**config.mk**
```make
export PLATFORM = ihp-sg13g2
export DESIGN_NAME = bus_interconnect
export DESIGN_NICKNAME = d
export VERILOG_FILES = /design/src/rtl/bus_interconnect_pkg.sv /design/src/rtl/bus_decoder.sv /design/src/rtl/bus_interconnect.sv
export SDC_FILE = /design/constraint.sdc
export NUM_CORES = 1
export LEC_CHECK = 0
export BUFFER_PORTS_ARGS = -buffer_cell sg13g2_buf_4
export CORE_MARGIN = 20
export CORE_UTILIZATION = 40
export CTS_CLUSTER_SIZE = 5
export DETAILED_ROUTE_END_ITERATION = 8
export GPL_TIMING_DRIVEN = 0
export PLACE_DENSITY_LB_ADDON = 0.05
export SETUP_SLACK_MARGIN = 0.4
export SLEW_MARGIN = 10
export SYNTH_ARGS = -nofsm -noshare
export SYNTH_HDL_FRONTEND = slang
export SYNTH_SLANG_ARGS = --single-unit
```
**constraint.sdc**
```tcl
create_clock -name clk_i -period 1.04 [get_ports clk_i]
set_input_delay 0.208 -clock clk_i [delete_from_list [all_inputs] [get_ports clk_i]]
set_output_delay 0.208 -clock clk_i [all_outputs]
set_load 0.1 [all_outputs]
```
**src/rtl/bus_interconnect_pkg.sv**
```systemverilog
// Shared state encoding, request record and per-system address map for the
// CPU-to-peripheral bus interconnect.
package bus_interconnect_pkg;

  localparam logic [1:0] ST_IDLE    = 2'd0;
  localparam logic [1:0] ST_ACCESS  = 2'd1;
  localparam logic [1:0] ST_WAIT    = 2'd2;
  localparam logic [1:0] ST_RESPOND = 2'd3;

  typedef enum logic [1:0] {
    BUS_IDLE    = ST_IDLE,
    BUS_ACCESS  = ST_ACCESS,
    BUS_WAIT    = ST_WAIT,
    BUS_RESPOND = ST_RESPOND
  } bus_state_t;

  typedef struct packed {
    logic [31:0] addr;
    logic [31:0] write_data;
    logic [3:0]  write_mask;
    logic        write;
  } bus_req_t;

  localparam int MAX_DEVICES = 32;
  typedef logic [MAX_DEVICES-1:0] chip_select_t;

  // Default SoC address map; every device decodes to zero until the system overrides it.
  localparam int                            SYS_NUM_DEVICES    = 9;
  localparam logic [SYS_NUM_DEVICES*32-1:0] SYS_DEVICE_BASE    = '0;
  localparam logic [SYS_NUM_DEVICES*32-1:0] SYS_DEVICE_MASK    = '0;
  localparam int                            SYS_TIMEOUT_CYCLES = 15;

  function automatic int idx_width(input int n);
    return (n > 1) ? $clog2(n) : 1;
  endfunction

endpackage

```
**src/rtl/bus_decoder.sv**
```systemverilog
// Combinational priority decode of a byte address against per-device base/mask
// pairs; the lowest matching device index wins.
module bus_decoder
  import bus_interconnect_pkg::*;
#(
  parameter int                        NUM_DEVICES = SYS_NUM_DEVICES,
  parameter logic [NUM_DEVICES*32-1:0] DEVICE_BASE = SYS_DEVICE_BASE,
  parameter logic [NUM_DEVICES*32-1:0] DEVICE_MASK = SYS_DEVICE_MASK,
  parameter int                        IDX_W       = idx_width(NUM_DEVICES)
) (
  input  logic [31:0]      addr_i,
  output logic             hit_o,
  output logic [IDX_W-1:0] idx_o
);

  // Scan from the top down so the lowest matching index is the last one written.
  always_comb begin
    hit_o = 1'b0;
    idx_o = '0;
    for (int i = NUM_DEVICES - 1; i >= 0; i--) begin
      if ((addr_i & DEVICE_MASK[32*i +: 32]) == DEVICE_BASE[32*i +: 32]) begin
        hit_o = 1'b1;
        idx_o = IDX_W'(i);
      end
    end
  end

endmodule

```
**src/rtl/bus_interconnect.sv**
```systemverilog
// CPU-to-peripheral interconnect: decode, one-cycle chip-select strobe, wait for the
// selected device's ready (bounded by a saturating timeout), then one registered response.
module bus_interconnect
  import bus_interconnect_pkg::*;
#(
  parameter int                        NUM_DEVICES    = SYS_NUM_DEVICES,
  parameter logic [NUM_DEVICES*32-1:0] DEVICE_BASE    = SYS_DEVICE_BASE,
  parameter logic [NUM_DEVICES*32-1:0] DEVICE_MASK    = SYS_DEVICE_MASK,
  parameter int                        TIMEOUT_CYCLES = SYS_TIMEOUT_CYCLES
) (
  input  logic                        clk_i,
  input  logic                        reset_i,
  input  logic [31:0]                 req_addr_i,
  input  logic                        req_read_i,
  input  logic                        req_write_i,
  input  logic [31:0]                 req_write_data_i,
  input  logic [3:0]                  req_write_mask_i,
  output logic                        req_ready_o,
  output logic                        rsp_valid_o,
  output logic [31:0]                 rsp_data_o,
  output logic                        rsp_error_o,
  output logic [NUM_DEVICES-1:0]      dev_chip_select_o,
  output logic [31:0]                 dev_addr_o,
  output logic                        dev_read_enable_o,
  output logic [31:0]                 dev_write_data_o,
  output logic [3:0]                  dev_write_mask_o,
  input  logic [NUM_DEVICES*32-1:0]   dev_read_data_i,
  input  logic [NUM_DEVICES-1:0]      dev_ready_i
);

  localparam int               IDX_W     = idx_width(NUM_DEVICES);
  localparam int               CNT_W     = $clog2(TIMEOUT_CYCLES + 1);
  localparam logic [CNT_W-1:0] CNT_LIMIT = CNT_W'(TIMEOUT_CYCLES);

  bus_state_t             state_q, state_d;
  bus_req_t               req_q, req_d;
  logic [IDX_W-1:0]       sel_q, sel_d;
  logic [NUM_DEVICES-1:0] cs_q, cs_d;
  logic                   rd_en_q, rd_en_d;
  logic                   rsp_valid_q, rsp_valid_d;
  logic                   rsp_error_q, rsp_error_d;
  logic [31:0]            rsp_data_q, rsp_data_d;
  logic [CNT_W-1:0]       cnt_q, cnt_d;

  logic                   dec_hit;
  logic [IDX_W-1:0]       dec_idx;
  logic                   sel_ready;
  logic [31:0]            sel_rdata;

  bus_decoder #(
    .NUM_DEVICES (NUM_DEVICES),
    .DEVICE_BASE (DEVICE_BASE),
    .DEVICE_MASK (DEVICE_MASK),
    .IDX_W       (IDX_W)
  ) u_decoder (
    .addr_i (req_addr_i),
    .hit_o  (dec_hit),
    .idx_o  (dec_idx)
  );

  assign sel_ready = dev_ready_i[sel_q];
  assign sel_rdata = dev_read_data_i[{sel_q, 5'd0} +: 32];

  always_comb begin
    state_d     = state_q;
    req_d       = req_q;
    sel_d       = sel_q;
    cs_d        = '0;
    rd_en_d     = 1'b0;
    rsp_valid_d = 1'b0;
    rsp_error_d = 1'b0;
    rsp_data_d  = '0;
    cnt_d       = cnt_q;
    case (state_q)
      BUS_IDLE: begin
        if (req_read_i || req_write_i) begin
          // A simultaneous read+write is treated as a write.
          req_d.addr       = req_addr_i;
          req_d.write_data = req_write_data_i;
          req_d.write_mask = req_write_i ? req_write_mask_i : 4'h0;
          req_d.write      = req_write_i;
          sel_d            = dec_idx;
          if (dec_hit) begin
            state_d       = BUS_ACCESS;
            cs_d[dec_idx] = 1'b1;
            rd_en_d       = !req_write_i;
          end else begin
            state_d     = BUS_RESPOND;
            rsp_valid_d = 1'b1;
            rsp_error_d = 1'b1;
          end
        end
      end
      BUS_ACCESS: begin
        cnt_d   = '0;
        state_d = BUS_WAIT;
      end
      BUS_WAIT: begin
        if (sel_ready) begin
          state_d     = BUS_RESPOND;
          rsp_valid_d = 1'b1;
          rsp_data_d  = req_q.write ? 32'h0 : sel_rdata;
        end else begin
          if (cnt_q != CNT_LIMIT) cnt_d = cnt_q + 1'b1;
          if (cnt_d == CNT_LIMIT) begin
            state_d     = BUS_RESPOND;
            rsp_valid_d = 1'b1;
            rsp_error_d = 1'b1;
          end
        end
      end
      BUS_RESPOND: state_d = BUS_IDLE;
      default:     state_d = BUS_IDLE;
    endcase
  end

  always_ff @(posedge clk_i) begin
    if (reset_i) begin
      state_q     <= BUS_IDLE;
      req_q       <= '0;
      sel_q       <= '0;
      cs_q        <= '0;
      rd_en_q     <= 1'b0;
      rsp_valid_q <= 1'b0;
      rsp_error_q <= 1'b0;
      rsp_data_q  <= '0;
      cnt_q       <= '0;
    end else begin
      state_q     <= state_d;
      req_q       <= req_d;
      sel_q       <= sel_d;
      cs_q        <= cs_d;
      rd_en_q     <= rd_en_d;
      rsp_valid_q <= rsp_valid_d;
      rsp_error_q <= rsp_error_d;
      rsp_data_q  <= rsp_data_d;
      cnt_q       <= cnt_d;
    end
  end

  assign req_ready_o       = (state_q == BUS_IDLE);
  assign rsp_valid_o       = rsp_valid_q;
  assign rsp_data_o        = rsp_data_q;
  assign rsp_error_o       = rsp_error_q;
  assign dev_chip_select_o = cs_q;
  assign dev_addr_o        = req_q.addr;
  assign dev_read_enable_o = rd_en_q;
  assign dev_write_data_o  = req_q.write_data;
  assign dev_write_mask_o  = req_q.write_mask;

endmodule

```
# Word level (Yosys, flattened, before mapping)
# Index checks and enable logic that the tools add are counted.
# Widths: inputs -> output; s select.
# totals
reg_bits,119
in_bits,369
output_inout_bits,113
wordCells,49
# op_classes
addsub,1
n_eq_ne,8
muxes,13
bitwise,4
reduce_logical,12
# op_table
op,n
$mux 4,5
$pmux 2 s4,1
$pmux 4 s2,1
$mux 2,3
$reduce_and 2->1,3
$reduce_or 3->1,2
$add 4x1->4 const B,1
$eq 2x2->1 const B,2
$eq 4x4->1 const B,1
$ne 4x4->1 const B,1
$not 1->1,4
$reduce_or 2->1,2
$reduce_or 4->1,1
$mux 1,3
$ne 3x3->1 const B,1
$eq 2x1->1 const B,1
$logic_not 2->1,1
$ne 2x1->1 const B,1
$ne 2x2->1 const B,1
$reduce_bool 2->1,1
$logic_not 1->1,1
$logic_or 1x1->1,1

# Longest topological paths before layout
# Gate-level depths: netlist of the first run.
# logic_depth
ltp_word,8
mapped_depth,6
mapped_depth_nobuf,4

# By module
# From an unflattened synthesis of the first run, not the netlist that was laid out.
# unflattened
cells_unflattened,712
area_unflattened_um2,13272.8
# modules_own_cells
mod,n_inst,cells_per_inst,area_each_um2,seq_area_each_um2
bus_interconnect,1,705,13222.0,6025.6
bus_decoder,1,7,50.8,0.0

# Worst setup path before layout of the first run
# No wires, ideal clock.
# synth_path
kind,register to register
startpoint,register state_q[1]
endpoint,"register req_q, in the netlist dev_write_data_o[17]"
setup_time_ns,0.126
t_arrival_ns,1.452
t_required_ns,0.914
setup_slack_ns,-0.538
stages_incl_launch_ff,7
path_buffers,2
synth_period_minus_slack_ns,1.578
path_cell_list,dfrbpq_1 > nor2_1 > nor2b_1 > buf_8 > buf_8 > nand2_1 > a21oi_1
# synth_via
elab_chain_cells,2
# synth_lines
item,line,source
"start, declared",bus_interconnect.sv:35,"bus_state_t state_q, state_d;"
"start signal, assigned",bus_interconnect.sv:129,state_q <= state_d;
$logic_not 2->1,n/a,
named net req_ready_o,bus_interconnect.sv:18,"output logic req_ready_o,"
$reduce_and 2->1 (no line),n/a,
"end signal, assigned",bus_interconnect.sv:130,req_q <= req_d;
"end, declared",bus_interconnect.sv:36,"bus_req_t req_q, req_d;"
# The timed path passes the listed nets, and every way through them passes these cells.
# A chain may end at the register's enable or synchronous reset.

# Final worst setup path of the first run
# layout_path
startpoint,register state_q[1]
endpoint,"register req_q, in the netlist dev_addr_o[30]"
# layout_via
elab_chain_cells,2
# layout_lines
item,line,source
$logic_not 2->1,bus_interconnect.sv:74,case (state_q)
$reduce_and 2->1 (no line),n/a,
# No other way between the ends.

==> impl_metrics.csv, run 1 <==
group,metric,value,unit
route,wl_metal3,12.69,mm
layout,nNetsFinal,1307,
layout,final_area,19370,sq um
route,wl_metal4,857,microns
grt,grt_overflow_total,0,
grt,grt_max_degree,17,
placement,gp_congestion,0.5758,
placement,dp_cells,840,
route,drc,0,
cts,clk_pin_slew_worst_paths,30,ps
logic_synthesis,synth_compound_area_share,7.999,%
setup_path,start_kind,"register",
floorplan,well_tap_count,0,
logic_synthesis,syn_avg_cell_area,17.67,sq um
setup_path,worstPathRequired,1190,ps
sta,fin_crit_sh,106.9,%
sta,slew_violations,0,
sta,setup_ws,-71.44,ps
placement,numPortBuffers,208,
layout,antennaDiodeCount,0,
layout,multi_input_area,2771,sq um
logic_synthesis,muxShareOfSynthArea,0.2100,%
cts,insertion_delay,300,ps
sta,tns,-449.6,ps
sta,min_period,1111,ps
route,wl_metal2,18.23,mm
power,power_leakage,444.1,nW
power,power_density,722.1,nW/um^2
floorplan,die_h,187.0,microns
cts,cts_sinks,111,
layout,drive_gt1_share,55.21,%
sta,max_slew.worst_pin.slew,291.3,ps
logic_synthesis,ys_ff_latch,111,
cts,cts_buffer_depth,2,
cts,cts_buffers,17,
route,drt_iter0_drc,307,
route,wl,31.78,mm
layout,regArea,5536,sq um
floorplan,die_w,187.0,microns
sta,drv_fanout,1,
floorplan,die_area,34960,sq um
logic_synthesis,synth_comb_area_leader,"simple AND/OR/NAND/NOR gates",
grt,grt_pass1_vias,4631,
route,dr.pass1.iters,4,
cts,ctsHoldBuffers,0,
route,vias,4852,
setup_path,end_kind,"register",
floorplan,initial_core_util,41.09,%
logic_synthesis,synth_seq_area_share,62.94,%
cts,cts_tree,"built",
logic_synthesis,yosys_warnings,1,
logic_synthesis,synth_simple_gate_area_share,17.58,%
route,detail-route-antenna-nets,0,
floorplan,core_area,21030,sq um
sta,final.setup_skew,4.652,ps
sta,rsz0062_at_grt,"true",
layout,syn2layout_area_growth,124.1,%
setup_path,worstPathMaxFanout,8,
setup_path,arrival,1270,ps
status,failed_checks,"max-fanout violations, negative setup slack",
logic_synthesis,synth.distinct_cells,23,
route,wire_per_inst,33.41,microns
floorplan,ioPinCount,482,
sta,hold_slack,52.18,ps
layout,stdcell_count,951,
status,run_status,"complete, but fails checks",
layout,fillers,435,
cts,h-tree-depth,4,
setup_path,crit_type,"register to register",
sta,hold_viol,0,
cts,root_buffer,"buf_8",
grt,track_usage,9.440,%
min_path,holdCritPathClass,"input pin to register",
placement,post_dp_cell_area,12970,sq um
placement,hpwl,17.85,mm
sta,relSlewSlack,88.38,%
sta,setup_viol,22,
route,vias_per_cell,5.102,
sta,max_freq,0.8997,GHz
floorplan,num_rows,38,
grt,grt_pass1_wl,35.76,mm
logic_synthesis,synth_xor_area_share,0,%
run,max_cap_viol_count,0,
power,ir_worst_vdd,0.02379,V
logic_synthesis,synthCells,489,
grt,antenna_found_initial,0,
logic_synthesis,syn-cell-area,8640,sq um
-- state kept, by name (all words and copies together), names as in the netlist --
name / flops
dev_addr_o: 32
rsp_valid_o: 1
rsp_data_o: 32
dev_read_enable_o: 1
dev_write_mask_o: 4
cnt_q: 4
req_q: 1
dev_write_data_o: 32
dev_chip_select_o: 1
state_q: 2
rsp_error_o: 1
-- stage by stage --
stage / total power (W) / worst slack [ps] / util (%)
floorplan: 0.007757 / -144.2 / -
global placement: 0.008407 / -122.8 / 60.79
detailed placement: 0.008487 / -449.1 / 61.68
CTS: 0.01325 / 29.61 / 82.17
global route: 0.01430 / -145.4 / 92.09
finish: 0.01398 / -71.44 / 92.09
-- final cells by class --
cell class | instances | area share (%)
repair buffers | 313 | 38.95
tie cells | 119 | 4.460
clock inverters | 1 | 0.02811
flip-flops and latches | 111 | 28.59
clock buffers | 31 | 4.394
plain buffers | 103 | 9.135
multi-input cells | 268 | 14.31
inverters | 5 | 0.1405
-- cells by family (layout without fill, tap and decap cells) --
logic type	count (synthesis)	count (layout)
AO/OA/AOI/OAI	75	75
AND/OR/NAND/NOR	192	192
flip-flops	111	111
multiplexers	1	1
other	2	119
buffers and inverters	108	453
-- worst max-delay path: stages, from the launching register on --
cell	delay, ps
dfrbpq_2	220
nor2_2	60
buf_8	80
nand2b_1	60
buf_8	110
buf_2	100
buf_4	120
nand2_1	80
a21oi_1	130
-- metal layers --
metal / share of wire [%] / track usage, %
Metal5: 0 / 0
Metal4: 2.7 / 0
Metal3: 40 / 14.79
Metal2: 57 / 23.97
-- path summary, 6_finish.rpt --
path	cells past startpoint	slack, ps	end	startpoint
hold reg to reg	2	290	dev_addr_o[4]$_SDFFE_PP0P_	dev_addr_o[4]$_SDFFE_PP0P_
hold / removal	2	50	dev_read_enable_o$_SDFF_PP0_	req_write_i
setup reg to reg	8	-70	dev_addr_o[30]$_SDFFE_PP0P_	state_q[1]$_SDFFE_PP0P_
setup / recovery	8	-70	dev_addr_o[30]$_SDFFE_PP0P_	state_q[1]$_SDFFE_PP0P_
-- cell usage after synthesis --
cell	instances	area (sq um)
a21o_1	1	12.70
a21oi_1	70	635.0
a22oi_1	4	43.39
and2_1	34	308.4
and4_1	1	14.52
buf_1	84	609.6
buf_2	8	72.58
buf_4	1	14.52
buf_8	10	235.9
dfrbpq_1	111	5438
inv_1	5	27.22
mux2_1	1	18.14
nand2_1	129	936.2
nand2b_1	2	18.14
nand2b_2	1	14.52
nand3_1	1	9.072
nor2_1	11	79.83
nor2b_1	1	9.072
nor3_1	7	63.50
nor4_1	4	43.55
nor4_2	1	21.77
tiehi	1	7.258
tielo	1	7.258
-- power breakdown --
group	internal [W]	total, W	switching (W)
Sequential	0.00613	0.00626	0.000124
Clock	0.00246	0.00378	0.00132
Combinational	0.00208	0.00395	0.00187
-- what timing repair did --
item,CTS,global route
setup endpoints to repair,216,216
pin swaps,33,41
setup buffers,58,21
resized for setup,297,182
endpoints found under the hold margin,0,0
-- cell usage in the layout, fill, tap and decap left out, types with 51 or more instances in the layout --
| cell | count |
|---|---|
| tiehi | 111 |
| buf_2 | 51 |
| nand2_1 | 69 |
| dfrbpq_1 | 57 |
| dfrbpq_2 | 54 |
| buf_8 | 62 |
| buf_1 | 94 |
| buf_16 | 132 |
| nand2_2 | 60 |
| buf_4 | 108 |
Power figures use the tool's default switching activity.
==> run 2, diff against run 1 <==
--- a/config.mk
+++ b/config.mk
@@ -12,7 +12,7 @@
 export DETAILED_ROUTE_END_ITERATION = 8
 export GPL_TIMING_DRIVEN = 0
 export PLACE_DENSITY_LB_ADDON = 0.05
-export SETUP_SLACK_MARGIN = 0.4
+export SETUP_SLACK_MARGIN = 0.15
 export SLEW_MARGIN = 10
 export SYNTH_ARGS = -nofsm -noshare
 export SYNTH_HDL_FRONTEND = slang
==> impl_metrics.csv, run 2 (synthesis gave the netlist of run 1 again) <==
group,metric,value,unit
sta,hold_viol,0,
cts,cts_tree,"built",
floorplan,num_rows,38,
placement,post_dp_cell_area,12820,sq um
layout,final_common_cell,"buf_4",
sta,max_freq,0.9847,GHz
grt,antenna_found_initial,0,
grt,grt_pass1_vias,4620,
sta,min_period,1016,ps
setup_path,end_kind,"register",
setup_path,worstPathRequired,1210,ps
route,dr.pass1.iters,4,
layout,syn2layout_area_growth,117.5,%
power,power_leakage,448.8,nW
setup_path,cp-startpoint,"state_q[0]$_SDFFE_PP0P_",
layout,final_cell_mix,"buf_4 (130), tiehi (111), buf_16 (109)",
floorplan,core_area,21030,sq um
sta,setup_viol,0,
floorplan,die_area,34960,sq um
setup_path,worstPathMaxFanout,8,
grt,grt_max_degree,17,
setup_path,crit_family,"buffers and inverters",
cts,root_buffer,"buf_8",
setup_path,worst-path-buf-inv,4,
layout,regArea,5514,sq um
setup_path,arrival,1180,ps
route,wire_per_inst,32.18,microns
power,ir_worst_vdd,0.02326,V
grt,grt_pass1_wl,36.24,mm
run,max_cap_viol_count,0,
cts,cts_buffers,17,
sta,tns,0,ps
grt,grt_overflow_total,0,
setup_path,critPathMaxStageDelay,190,ps
cts,cts_buffer_depth,2,
layout,nNetsFinal,1309,
setup_path,slowest_stage,"dfrbpq_2",
min_path,min_from,"req_write_i",
floorplan,initial_core_util,41.09,%
setup_path,worstPathCellList,"nor2_2, buf_8, nand2b_1, buf_8, buf_8, buf_16, nand2_1, a21oi_1",
floorplan,ioPinCount,482,
grt,track_usage,9.563,%
layout,antennaDiodeCount,0,
sta,max_slew.worst_pin.slew,277.7,ps
route,drt_iter0_drc,254,
setup_path,start_kind,"register",
status,run_status,"complete, but fails checks",
placement,hpwl,17.72,mm
floorplan,well_tap_count,0,
placement,gp_congestion,0.5991,
layout,multi_input_area,2781,sq um
layout,drive_gt1_share,53.89,%
route,vias,4647,
cts,h-tree-depth,4,
sta,final.setup_skew,6.089,ps
status,failed_checks,"max-fanout violations",
sta,relSlewSlack,88.92,%
route,vias_per_cell,4.881,
sta,drv_fanout,1,
layout,fillers,513,
floorplan,die_w,187.0,microns
layout,final_area,18790,sq um
layout,finish.utilization,89.36,%
route,wl,30.64,mm
setup_path,crit_type,"register to register",
cts,insertion_delay,300,ps
route,drc,0,
placement,numPortBuffers,208,
setup_path,crit_path_frequent_cell,"buf_8",
sta,fin_crit_sh,97.65,%
setup_path,reg2reg_from,"state_q[0]$_SDFFE_PP0P_",
sta,slew_violations,0,
floorplan,die_h,187.0,microns
min_path,holdCritPathClass,"input pin to register",
power,power_density,743.8,nW/um^2
cts,cts_sinks,111,
route,detail-route-antenna-nets,0,
cts,ctsHoldBuffers,0,
cts,clk_pin_slew_worst_paths,30,ps
sta,rsz0062_at_grt,"true",
==> run 2: per-layer routing <==
metal	track usage, %	wire (microns)
Metal2	23.94	17370
Metal3	15.25	12580
Metal4	0	691
Metal5	0	0
==> run 2: per-stage QoR <==
stage / cells / hold slack, ps / power [W] / worst slack (ps)
2_1_floorplan: 606 / 254.8 / 0.007703 / -144.2
3_3_place_gp: 814 / 267.3 / 0.008358 / -122.6
3_5_place_dp: 840 / 271.1 / 0.008434 / -388.4
4_1_cts: 925 / 37.03 / 0.01330 / 58.13
5_1_grt: 952 / 31.65 / 0.01431 / -33.34
6_report: 952 / 52.17 / 0.01398 / 24.47
==> run 2: report_power, final <==
part,switching [W],internal (W),total (W)
Clock,0.00130,0.00245,0.00374
Sequential,0.000122,0.00614,0.00626
Combinational,0.00187,0.00211,0.00398
==> run 2: final cells by class <==
type / instances / share of cell area, %
repair buffers: 315 / 36.03
clock buffers: 30 / 4.490
inverters: 5 / 0.1448
flip-flops and latches: 111 / 29.34
plain buffers: 103 / 10.56
clock inverters: 1 / 0.02897
multi-input cells: 268 / 14.80
tie cells: 119 / 4.596
==> run 2: what timing repair did <==
item | in CTS | in global routing
hold endpoints to repair | 0 | 0
gates resized for setup | 340 | 173
setup endpoints to repair | 170 | 188
setup buffers | 54 | 27
pin swaps | 49 | 41
==> run 2: final timing paths <==
| path | to | slack [ps] | cells after the start |
|---|---|---|---|
| worst max-delay path | dev_addr_o[14]$_SDFFE_PP0P_ | 20 | 8 |
| worst min-delay path | dev_read_enable_o$_SDFF_PP0_ | 50 | 2 |
| worst max register to register | dev_addr_o[14]$_SDFFE_PP0P_ | 20 | 8 |
| worst min register to register | dev_addr_o[0]$_SDFFE_PP0P_ | 300 | 2 |
